<file path="config.mk">
export PLATFORM = asap7
export DESIGN_NAME = expr_check_arbiter
export DESIGN_NICKNAME = d
export VERILOG_FILES = /design/src/rtl/expr_check_arbiter.sv
export SDC_FILE = /design/constraint.sdc
export NUM_CORES = 1
export LEC_CHECK = 0
export ABC_AREA = 1
export BUFFER_PORTS_ARGS = -buffer_cell BUFx2_ASAP7_75t_R
export CAP_MARGIN = 15
export CORE_MARGIN = 2.5
export CORE_UTILIZATION = 40
export CORNER = TC
export CTS_BUF_LIST = BUFx4_ASAP7_75t_R BUFx8_ASAP7_75t_R
export CTS_CLUSTER_SIZE = 12
export DETAILED_ROUTE_END_ITERATION = 10
export PLACE_DENSITY = 0.69
export SETUP_SLACK_MARGIN = 2.0
export SLEW_MARGIN = 20
export SYNTH_ARGS = -nofsm -noshare
export SYNTH_HDL_FRONTEND = slang
export SYNTH_SLANG_ARGS = --single-unit
export TNS_END_PERCENT = 100
</file>
<file path="constraint.sdc">
# times in ps, capacitances in fF
create_clock -name clk -period 280 [get_ports clk]
set_input_delay 56 -clock clk [delete_from_list [all_inputs] [get_ports clk]]
set_output_delay 56 -clock clk [all_outputs]
set_load 2 [all_outputs]
</file>
<file path="src/rtl/expr_check_arbiter.sv">
// Two-requester front end for a shared single-pass expression recognizer: buffer, clear, stream, sample, respond.
// Optional statistics counters are built when EXPR_STATS_EN is defined.
module expr_check_arbiter #(
   parameter int unsigned MAX_LEN = 16,
   parameter int unsigned CNT_W   = 16
) (
   input  logic             clk,
   input  logic             clr,
   input  logic             req0_valid,
   input  logic [7:0]       req0_data,
   input  logic             req0_last,
   output logic             req0_ready,
   input  logic             req1_valid,
   input  logic [7:0]       req1_data,
   input  logic             req1_last,
   output logic             req1_ready,
   output logic             resp_valid,
   input  logic             resp_ready,
   output logic             resp_id,
   output logic             resp_match,
   output logic             resp_err,
   output logic             chk_clr,
   output logic [7:0]       chk_in,
   input  logic             chk_out,
   output logic             busy
`ifdef EXPR_STATS_EN
   ,
   output logic [CNT_W-1:0] cnt_match,
   output logic [CNT_W-1:0] cnt_reject,
   output logic [CNT_W-1:0] cnt_err
`endif
);

   localparam int unsigned    AW    = $clog2(MAX_LEN);
   localparam int unsigned    PW    = $clog2(MAX_LEN + 1);
   localparam logic [PW-1:0]  LEN_P = PW'(MAX_LEN);
   localparam logic [PW-1:0]  ONE_P = PW'(1);

   localparam logic [2:0] S_IDLE   = 3'd0;
   localparam logic [2:0] S_LOAD   = 3'd1;
   localparam logic [2:0] S_CLEAR  = 3'd2;
   localparam logic [2:0] S_STREAM = 3'd3;
   localparam logic [2:0] S_SAMPLE = 3'd4;
   localparam logic [2:0] S_RESP   = 3'd5;

   if (MAX_LEN < 2 || MAX_LEN > 256 || CNT_W < 1) begin : g_cfg_check
      $error("expr_check_arbiter: MAX_LEN must be 2..256 and CNT_W must be >= 1");
   end

   logic [2:0]    state_q, state_d;
   logic          rr_next_q, rr_next_d;
   logic          grant_q, grant_d;
   logic [PW-1:0] wr_ptr_q, wr_ptr_d;
   logic [PW-1:0] rd_ptr_q, rd_ptr_d;
   logic          ovf_q, ovf_d;
   logic          resp_valid_q, resp_valid_d;
   logic          resp_match_q, resp_match_d;
   logic          resp_err_q, resp_err_d;
   logic          chk_clr_q, chk_clr_d;
   logic [7:0]    mem_q [MAX_LEN];
   logic          mem_we;

   logic          sel_valid;
   logic [7:0]    sel_data;
   logic          sel_last;
   logic          resp_hs;

   assign sel_valid = grant_q ? req1_valid : req0_valid;
   assign sel_data  = grant_q ? req1_data  : req0_data;
   assign sel_last  = grant_q ? req1_last  : req0_last;
   assign resp_hs   = resp_valid_q && resp_ready;

   always_comb begin
      state_d      = state_q;
      rr_next_d    = rr_next_q;
      grant_d      = grant_q;
      wr_ptr_d     = wr_ptr_q;
      rd_ptr_d     = rd_ptr_q;
      ovf_d        = ovf_q;
      resp_match_d = resp_match_q;
      resp_err_d   = resp_err_q;
      mem_we       = 1'b0;

      case (state_q)
         S_IDLE: begin
            if (req0_valid || req1_valid) begin
               grant_d   = (req0_valid && req1_valid) ? rr_next_q : req1_valid;
               rr_next_d = ~grant_d;
               state_d   = S_LOAD;
            end
         end
         S_LOAD: begin
            if (sel_valid) begin
               if (wr_ptr_q < LEN_P) begin
                  mem_we   = 1'b1;
                  wr_ptr_d = wr_ptr_q + ONE_P;
               end else begin
                  ovf_d = 1'b1;
               end
               // The closing byte itself may be the one that overflows.
               if (sel_last) begin
                  if (ovf_q || (wr_ptr_q == LEN_P)) begin
                     resp_match_d = 1'b0;
                     resp_err_d   = 1'b1;
                     state_d      = S_RESP;
                  end else begin
                     state_d = S_CLEAR;
                  end
               end
            end
         end
         S_CLEAR: begin
            rd_ptr_d = '0;
            state_d  = S_STREAM;
         end
         S_STREAM: begin
            rd_ptr_d = rd_ptr_q + ONE_P;
            if (rd_ptr_q == (wr_ptr_q - ONE_P)) begin
               state_d = S_SAMPLE;
            end
         end
         S_SAMPLE: begin
            resp_match_d = chk_out;
            resp_err_d   = 1'b0;
            state_d      = S_RESP;
         end
         S_RESP: begin
            if (resp_hs) begin
               wr_ptr_d = '0;
               ovf_d    = 1'b0;
               state_d  = S_IDLE;
            end
         end
         default: state_d = S_IDLE;
      endcase

      // resp_valid trails entry into RESP by one cycle; the recognizer stays out of clear through SAMPLE.
      resp_valid_d = (state_q == S_RESP) && !resp_hs;
      chk_clr_d    = !((state_d == S_STREAM) || (state_d == S_SAMPLE));
   end

   always_ff @(posedge clk or posedge clr) begin
      if (clr) begin
         state_q      <= S_IDLE;
         rr_next_q    <= 1'b0;
         grant_q      <= 1'b0;
         wr_ptr_q     <= '0;
         rd_ptr_q     <= '0;
         ovf_q        <= 1'b0;
         resp_valid_q <= 1'b0;
         resp_match_q <= 1'b0;
         resp_err_q   <= 1'b0;
         chk_clr_q    <= 1'b1;
      end else begin
         state_q      <= state_d;
         rr_next_q    <= rr_next_d;
         grant_q      <= grant_d;
         wr_ptr_q     <= wr_ptr_d;
         rd_ptr_q     <= rd_ptr_d;
         ovf_q        <= ovf_d;
         resp_valid_q <= resp_valid_d;
         resp_match_q <= resp_match_d;
         resp_err_q   <= resp_err_d;
         chk_clr_q    <= chk_clr_d;
      end
   end

   always_ff @(posedge clk) begin
      if (mem_we) begin
         mem_q[wr_ptr_q[AW-1:0]] <= sel_data;
      end
   end

   assign req0_ready = (state_q == S_LOAD) && !grant_q;
   assign req1_ready = (state_q == S_LOAD) &&  grant_q;
   assign resp_valid = resp_valid_q;
   assign resp_id    = grant_q;
   assign resp_match = resp_match_q;
   assign resp_err   = resp_err_q;
   assign chk_clr    = chk_clr_q;
   assign chk_in     = (state_q == S_STREAM) ? mem_q[rd_ptr_q[AW-1:0]] : '0;
   assign busy       = (state_q != S_IDLE);

`ifdef EXPR_STATS_EN
   localparam logic [CNT_W-1:0] CNT_ONE = CNT_W'(1);

   logic [CNT_W-1:0] cnt_match_q, cnt_reject_q, cnt_err_q;

   always_ff @(posedge clk or posedge clr) begin
      if (clr) begin
         cnt_match_q  <= '0;
         cnt_reject_q <= '0;
         cnt_err_q    <= '0;
      end else if (resp_hs) begin
         if (resp_err_q) begin
            if (cnt_err_q != '1) cnt_err_q <= cnt_err_q + CNT_ONE;
         end else if (resp_match_q) begin
            if (cnt_match_q != '1) cnt_match_q <= cnt_match_q + CNT_ONE;
         end else begin
            if (cnt_reject_q != '1) cnt_reject_q <= cnt_reject_q + CNT_ONE;
         end
      end
   end

   assign cnt_match  = cnt_match_q;
   assign cnt_reject = cnt_reject_q;
   assign cnt_err    = cnt_err_q;
`endif

endmodule
</file>
=== After elaboration in Yosys (flattened, before gate mapping) ===
Memory sizes are Yosys's and may differ from the RTL's.
Index checks and enable logic that the tools add are counted.
W data, S select, Z words.

* Order comparisons: 1
* Bitwise gates (word level): 1
* Mux-type cells: 34
* Equal/unequal tests: 15
* $add $sub $neg: 3
* Reduce and logical (&&, ||, !) cells: 20

{| class="wikitable"
|+ Operators with widths
! kind !! number
|-
| $pmux W5 S2 || 2
|-
| $mux W3 || 6
|-
| $pmux W3 S6 || 1
|-
| $mux W1 || 17
|-
| $mux W8 || 2
|-
| $mux W5 || 3
|-
| $ne A2 B2 Y1 const B || 6
|-
| $reduce_and A4 Y1 || 3
|-
| $add A5 B1 Y5 const B || 2
|-
| $eq A3 B2 Y1 const B || 3
|-
| $eq A3 B3 Y1 const B || 3
|-
| $pmux W1 S2 || 3
|-
| $reduce_bool A2 Y1 || 3
|-
| $eq A5 B5 Y1 || 1
|-
| $eq A5 B5 Y1 const B || 1
|-
| $logic_and A1 B1 Y1 || 5
|-
| $lt A5 B5 Y1 const B || 1
|-
| $sub A5 B1 Y5 const B || 1
|-
| $eq A3 B1 Y1 const B || 1
|-
| $logic_not A1 Y1 || 3
|-
| $logic_not A3 Y1 || 1
|-
| $logic_or A1 B1 Y1 || 3
|-
| $reduce_bool A3 Y1 || 1
|-
| $reduce_and A2 Y1 || 1
|-
| $not A1 Y1 || 1
|}

* Logic and storage cells: 85
* Bits in registers: 20
* Input bits: 24
* RAM bits: 128
* Output and inout bits: 16
* Memories: 1

{| class="wikitable"
|+ Memory list
! memory !! words !! bits a word !! read ports !! clocked after Yosys merged registers in !! wr ports !! RTL line !! text
|-
| mem_q || 16 || 8 || 1 || 0 || 1 || 60 || <nowiki>logic [7:0] mem_q [MAX_LEN];</nowiki>
|}

=== Longest topological paths before layout ===
Gate-level depths: netlist of run 1.

* Depth in word-level cells: 9
* Depth in mapped cells: 10
* Gate-level depth less buffers: 9

=== Worst setup path after synthesis of run 1 ===
No wires, ideal clock.

* Path type: flip-flop to output port
* Start point: register rd_ptr_q[0]
* End point: output port chk_in[4]
* Setup slack: -25.7 ps
* Buffers on the path: 2
* Stages on the path, launching flop included: 9
* Data arrival time: 249.7 ps
* Required time: 224.0 ps
* Cells stage by stage: DFFASRHQNx1 > INVx1 > BUFx2 > BUFx2 > AO21x1 > AOI21x1 > OR3x1 > NAND2x1 > AOI21x1

* Cells in the longest elaborated chain, start to end: 2

{| class="wikitable"
|+ Ends and longest elaborated chain
! item !! RTL line !! text
|-
| start, declared || 54 || <nowiki>logic [PW-1:0] rd_ptr_q, rd_ptr_d;</nowiki>
|-
| start signal, assigned || 159 || <nowiki>rd_ptr_q <= rd_ptr_d;</nowiki>
|-
| $mem_v2 Z16 W8 || n/a ||
|-
| $mux W8 || 181 || <nowiki>assign chk_in = (state_q == S_STREAM) ? mem_q[rd_ptr_q[AW-1:0]] : '0;</nowiki>
|-
| end, declared || 23 || <nowiki>output logic [7:0] chk_in,</nowiki>
|}

No other way between the ends.

=== Final worst setup path of run 1 ===
* Start point: register rd_ptr_q[0]
* End point: output port chk_in[6]

Same word-level chain as after synthesis.

==> metrics.md, run 1 <==
| Metric | Value |
|---|---|
| Setup TNS | `-3376 ps` |
| HPWL Detailed | `2020 um` |
| # DRC | `0` |
| Pre-antenna DRT Iters | `4` |
| Crit path kind | `flop to output port` |
| Worst endpoint required time | `224 ps` |
| First-pass GRT wire length | `4560 um` |
| I/O Buffers | `39` |
| Final setup fails | `136` |
| Dpl cells | `1,136` |
| CP most frequent cell | `AO21x1` |
| Async set-reset flop share out of synthesis | `13.5%` |
| Post-Syn Area | `between 100 and 150 um2` |
| Layout fillers | `1,367` |
| Crit path arrival time | `342 ps` |
| Max_cap viols | `0` |
| Skew final | `4.59 ps` |
| Sequential cell area | `between 40 and 50 um2` |
| Fin. Hold Viols | `0` |
| Layout cell share with drive strength beyond 1 | `28.2%` |
| Starting Density | `41.2%` |
| Peak VDD IR | `just under 0.009 V` |
| Critical Path, Cell by Cell | `INVx3, BUFx6f, AO21x1, AO21x1, AO21x1, AO21x1, AOI21x1, BUFx3` |
| RSZ-0062 raised after global routing | `yes` |
| Post-route insts no fill | `about 1,200` |
| CP endpoint kind | `output port` |
| Global route overflow | `0` |
| Failing checks | `setup timing` |
| CTS Sinks | `148` |
| Nets | `1,100` |
| CTS Hold Bufs | `0` |
| Crit start category | `flop` |
| Slowest cell delay on critical path | `just over 70 ps` |
| Final worst path period share | `142%` |
| Max-slew violations | `0` |
| CP startpoint | `rd_ptr_q[0]` |
| Via count | `roughly 9,000` |
| Worst skew pair latency | `81 ps` |
| Critical R2R Launch | `state_q[1]` |
| Most Used Layer, Global Route | `M2` |
| Number of CTS-inserted buffers | `17` |
| Yosys warns | `1` |
| Worst Reg2Reg Path Length in Cells | `10` |
| Final Instance Area | `142 um2` |
| TritonCTS clock tree | `done` |
| Top Family by Delay on Critical Path | `compound AO/OA/AOI/OAI gates` |
| Global Route M2 Usage | `17.2%` |
| Clock root cell | `BUFx4` |
| Area of the die | `around 490 um2` |
| Crit path buffers/inverters | `3` |
| Total power | `0.00406 W` |
| Multi-input gate area | `approximately 64 um2` |
| Largest net degree at the start of global routing | `33` |
| Most common cell after layout, fill and taps aside | `AO21x1` |
| Sequential-to-total area share from yosys stat | `38.2%` |
| Final wirelength | `about 3300 um` |
| Fin crit period | `398 ps` |
| Max Clk Rate | `between 2 and 3 GHz` |
| Slew margin rel. | `55.4%` |
| Die W | `roughly 22 um` |
| Commonest cells after routing, fill and taps aside | `252 x AO21x1, 128 x DFFHQNx1, 115 x NAND2x1` |
| Power density cells | `around 29,000 nW/um2` |
| Yosys cell types | `36` |
| Worst hold path type | `input port to async pin` |
| CTS Buffer Depth | `2` |
| Initial DRC count | `200` |
| Status | `finished, violations left` |
| Vias in the first global route | `7,971` |
| Fin worst setup slack | `-118 ps` |
| Layout area overhead | `20.8%` |
| Worst-Margin Slew | `143 ps` |
| Seq cells post-synth | `between 100 and 150` |
| Grt M3 use | `15.2%` |
| Leak | `138 nW` |
| Core area | `around 290 um2` |
| Clock slew at reported path FFs | `around 19 ps` |
| Ant diodes | `0` |
| Gp weighted congestion | `between 0.5 and 0.6` |
| Routed Antenna Nets | `0` |
| Routed vias/inst | `7.59` |
| Pre-CTS setup slack | `-28.4 ps` |
| Cell Rows | `62` |
| Avg WL per Cell | `2.68 um` |
| Total GRT Usage | `under 10%` |
| Predominant post-synthesis flop cell | `DFFHQNx1` |
| Die H | `about 22 um` |
| Syn Inst Count | `948` |
| M4 usage | `1.94%` |
| DP Area | `126 um2` |
| Stages on worst setup path | `8` |
| Slowest cell on the critical path | `DFFASRHQNx1` |
| Maximum fanout along the worst path | `14` |
| I/O pin count | `40` |
| Avg Inst Size Synth | `around 0.12 um2` |
| H-tree depth | `4` |
==> synthesized netlist by cell type, drive strengths merged, types with 3 or more instances <==
| library cell | number | area, um2 |
|---|---|---|
| INV | 58 | 2.70 |
| AOI21 | 37 | 4.32 |
| OA21 | 16 | 1.63 |
| AND3 | 10 | 0.991 |
| DFFHQN | 128 | 37.3 |
| NAND3 | 3 | 0.481 |
| AO21 | 257 | 22.6 |
| NOR2 | 55 | 4.93 |
| DFFASRHQN | 20 | 7.58 |
| OA22 | 8 | 1.17 |
| BUF | 78 | 8.24 |
| AND2 | 28 | 2.62 |
| OAI21 | 19 | 2.22 |
| OR3 | 97 | 8.49 |
| NAND2 | 120 | 10.6 |
==> metrics by stage <==
step           hold WS, ps  utilization [%]
6_report              4.49             49.8
5_1_grt               4.90             49.8
4_1_cts               6.24             47.7
3_5_place_dp          63.5             44.1
3_3_place_gp          63.2             44.1
2_1_floorplan         60.3                -
==> cell type report <==
cell class              instances  share of cell area (%)
clock inverters                15                    1.62
tie cells                      20                   0.615
well taps                     124                    2.54
repair inverters                9                   0.790
multi-input cells             665                    45.3
flip-flops and latches        148                    31.6
inverters                      58                    2.12
repair buffers                157                    13.4
clock buffers                  17                    2.04
==> per-layer routing <==
metal | wire length, um | share of wire (%)
M7 | 0 | 0
M5 | 64 | 2.0
M6 | 0 | 0
M2 | 1160 | 36
M3 | 1620 | 50
M4 | 409 | 13
==> flip-flops by register name, indices dropped and copies added, names as in the netlist <==
signal and count:
chk_clr 1, rd_ptr_q 5, mem_q 128, rr_next_q 1
resp_match 1, resp_err 1, state_q 3, resp_id 1
wr_ptr_q 5, ovf_q 1, resp_valid 1
==> final timing paths <==
path | to | slack, ps
max | chk_in[6] | -118
min | resp_match | 4
max reg2reg | mem_q[13][5] | -30
min reg2reg | mem_q[5][7] | 62
max in group asynchronous | rd_ptr_q[0] | 190
min in group clk | resp_valid | 10
==> repair_timing <==
action | in CTS | in global routing
endpoints found under the setup margin | 32 | 146
setup buffers | 14 | 8
endpoints found under the hold margin | 0 | 0
gates resized for setup | 74 | 78
pin swaps | 33 | 69
cloned | 7 | 17
==> kinds of logic (layout without fill, tap and decap cells) <==
family / Yosys count / count (layout) / share of synthesized area, %
buffers and inverters: 136 / 256 / 9.29
other: 1 / 20 / 0.0372
and+or+nand+nor: 318 / 320 / 24.4
xor gates and xnor gates: 3 / 3 / 0.409
DFF: 148 / 148 / 38.2
AOI/OAI and AO/OA: 342 / 342 / 27.7
==> where the power goes <==
part	internal, W	total (W)	switching [W]
Clock	0.000230	0.000515	0.000285
Sequential	0.00110	0.00130	0.000196
Combinational	0.00111	0.00225	0.00114
Total	0.00244	0.00406	0.00163
Power figures use the tool's default switching activity.
==> inputs of run 2 (changes only) <==
- CTS_BUF_LIST: BUFx4_ASAP7_75t_R BUFx8_ASAP7_75t_R -> BUFx16f_ASAP7_75t_R
- clock period: 280 -> 360 ps (I/O delays scaled with it)
==> run 2 against run 1 <==
Against the previous run: the flow still finishes with violations (setup timing); register-to-register slack gained 59 ps; combinational power is 32% lower; cell count shrank 6.9%; die area unchanged; core utilization decreased by 3.8 points; flip-flop and latch count unchanged; count of clock-buffer cells in the layout up 2; first-iteration DRC count increased by 25%; sequential share of layout area grew 2.6 points; sequential power fell by 22%; global-route usage decreased by 0.36 points; hold slack better by 20 ps; largest power group unchanged.
==> metrics.md, run 2 (synthesis gave the netlist of run 1 again) <==
| Metric | Value |
|---|---|
| CP endpoint kind | `output port` |
| Max Clk Rate | `2.54 GHz` |
| Combinational Power Share | `47.6%` |
| Worst Reg2Reg Path Length in Cells | `7` |
| Number of CTS-inserted buffers | `17` |
| Routed vias/inst | `around 7.7` |
| Total GRT Usage | `7.09%` |
| Via count | `8,714` |
| Leak | `112 nW` |
| I/O pin count | `40` |
| H-tree depth | `4` |
| Slowest cell delay on critical path | `about 72 ps` |
| Vias in the first global route | `7,581` |
| Cell Rows | `62` |
| Power density cells | `24,300 nW/um2` |
| I/O Buffers | `39` |
| Worst endpoint required time | `288 ps` |
| First-pass GRT wire length | `4330 um` |
| Routed Antenna Nets | `0` |
| Fin worst setup slack | `-33.5 ps` |
| Worst hold margin | `24.2 ps` |
| Final worst path period share | `109%` |
| Crit path kind | `flop to output port` |
| Clk pwr share | `between 20% and 30%` |
| Ant diodes | `0` |
| CP most frequent cell | `AOI21x1` |
| TritonCTS clock tree | `done` |
| Gp weighted congestion | `0.553` |
| Worst skew pair latency | `roughly 60 ps` |
| Nets | `around 1,000` |
| Slew margin rel. | `38.8%` |
| Int Pwr | `0.00195 W` |
| Starting Density | `41.2%` |
| Flip-flop count of the largest register after layout | `128` |
| Skew final | `~6.7 ps` |
| Max_cap viols | `0` |
| Clock root cell | `BUFx16f` |
| Die H | `22.2 um` |
| Slowest cell on the critical path | `DFFASRHQNx1` |
| CP Capture Point | `chk_in[5]` |
| Failing checks | `setup timing` |
| Final wirelength | `2900 um` |
| Pre-antenna DRT Iters | `4` |
| Total power | `0.00319 W` |
| CTS Buffer Depth | `2` |
| Final setup fails | `8` |
| Flop pwr share | `31.7%` |
| Crit start category | `flop` |
| Pre-CTS setup slack | `21.7 ps` |
| Die W | `22.2 um` |
| Max-slew violations | `0` |
| Routed wl M4 | `335 um` |
| Clock slew at reported path FFs | `15 ps` |
| Global route overflow | `0` |
| Worst hold path type | `input port to async pin` |
| HPWL Detailed | `1850 um` |
| Layout area overhead | `11.7%` |
| Largest net degree at the start of global routing | `35` |
| Critical R2R Launch | `state_q[2]` |
| RSZ-0062 raised after global routing | `yes` |
| Commonest cells after routing, fill and taps aside | `252 x AO21x1, 128 x DFFHQNx1, 118 x NAND2x1` |
| CTS Sinks | `148` |
| Peak VDD IR | `0.00736 V` |
| M3 WL post-DR | `1370 um` |
| Worst-Margin Slew | `196 ps` |
| Layout Utilization | `46.0%` |
| Layout fillers | `1,402` |
| CP startpoint | `rd_ptr_q[0]` |
| Most common cell after layout, fill and taps aside | `AO21x1` |
| Fin crit period | `394 ps` |
| Fin. Hold Viols | `0` |
| Avg WL per Cell | `2.57 um` |
| Layout cell share with drive strength beyond 1 | `19.0%` |
| Critical Path, Cell by Cell | `INVx3, BUFx4f, AO21x1, OA22x2, AOI21x1, NAND2x1, AOI21x1, BUFx3` |
| R2r setup slk | `28 ps` |
| # DRC | `0` |
| Crit path arrival time | `322 ps` |
| Core area | `~290 um2` |
| CTS Hold Bufs | `0` |
| RR Endpoint | `mem_q[14][7]` |
| Status | `finished, violations left` |
| Initial DRC count | `249` |
| Maximum fanout along the worst path | `9` |
| Area of the die | `491 um2` |
| Sw frac | `between 30% and 40%` |
| Dpl cells | `about 1,100` |
| Post-route insts no fill | `between 1,000 and 1,500` |
| M2 wire length | `1150 um` |
| NetSw | `approximately 0.0012 W` |
-- run 2: changes by cell type in the layout (fill, tap and decap cells not counted), moves of 4 or more --
| cell | delta |
|---|---|
| NOR2x1 | +23 |
| AND2x6 | -5 |
| BUFx12f | -14 |
| BUFx8 | -16 |
| BUFx16f | +19 |
| AND3x4 | -4 |
| INVx3 | -4 |
| BUFx6f | -27 |
| NOR2x2 | -23 |
| AND3x1 | +4 |
| BUFx3 | -30 |
-- run 2: area by class of cell --
type	count	area, um2	area share, %
clock buffer	19	6.09	4.64
timing repair buffer	84	8.50	6.47
tie	20	0.875	0.666
inverter	58	2.76	2.10
multi-input combinational	663	61.8	47.0
tap	124	3.62	2.75
sequential	148	44.9	34.2
clock inverter	13	2.89	2.20
-- run 2: timing repair --
action	4_1_cts	5_1_grt
setup endpoints to repair	8	8
cloned	5	2
setup buffers	5	3
resized for setup	34	5
pin swaps	4	6
-- run 2: per-stage QoR --
step	cell area [um2]	setup TNS, ps
finish	131	-239
CTS	131	-199
global route	131	-301
global placement	120	0
detailed placement	120	0
floorplan	118	0
-- run 2: layer usage --
metal	GRT usage, %	part of all wire (%)	up-vias
M4	2.13	12	51
M5	1.28	1.6	0
M2	17.3	40	4813
M7	0	0	-
M1	-	-	3259
M6	0	0	0
M3	13.7	47	591
-- run 2: power by group through the flow --
stage          Sequential (W)  Clock (W)  Combinational, W
6_report              0.00101   0.000661           0.00152
4_1_cts               0.00101   0.000660           0.00148
3_5_place_dp          0.00102          0           0.00142
2_1_floorplan        0.000989          0           0.00129
5_1_grt               0.00102   0.000678           0.00158
3_3_place_gp          0.00102          0           0.00141
-- run 2: worst min-delay path by stage --
stage / startpoint / endpoint
finish: clr / state_q[2]
CTS: clr / state_q[2]
global route: clr / state_q[2]
floorplan: rd_ptr_q[4] / rd_ptr_q[4]
detailed placement: mem_q[2][5] / mem_q[2][5]
global placement: mem_q[0][5] / mem_q[0][5]
-- run 2: worst max-delay path: cells and delay by family (launching register included) --
| kind | cells | cell delay [ps] |
|---|---|---|
| compound gates | 4 | 76 |
| buf+inv | 3 | 86 |
| flops | 1 | 72 |
| simple gates | 1 | 23 |
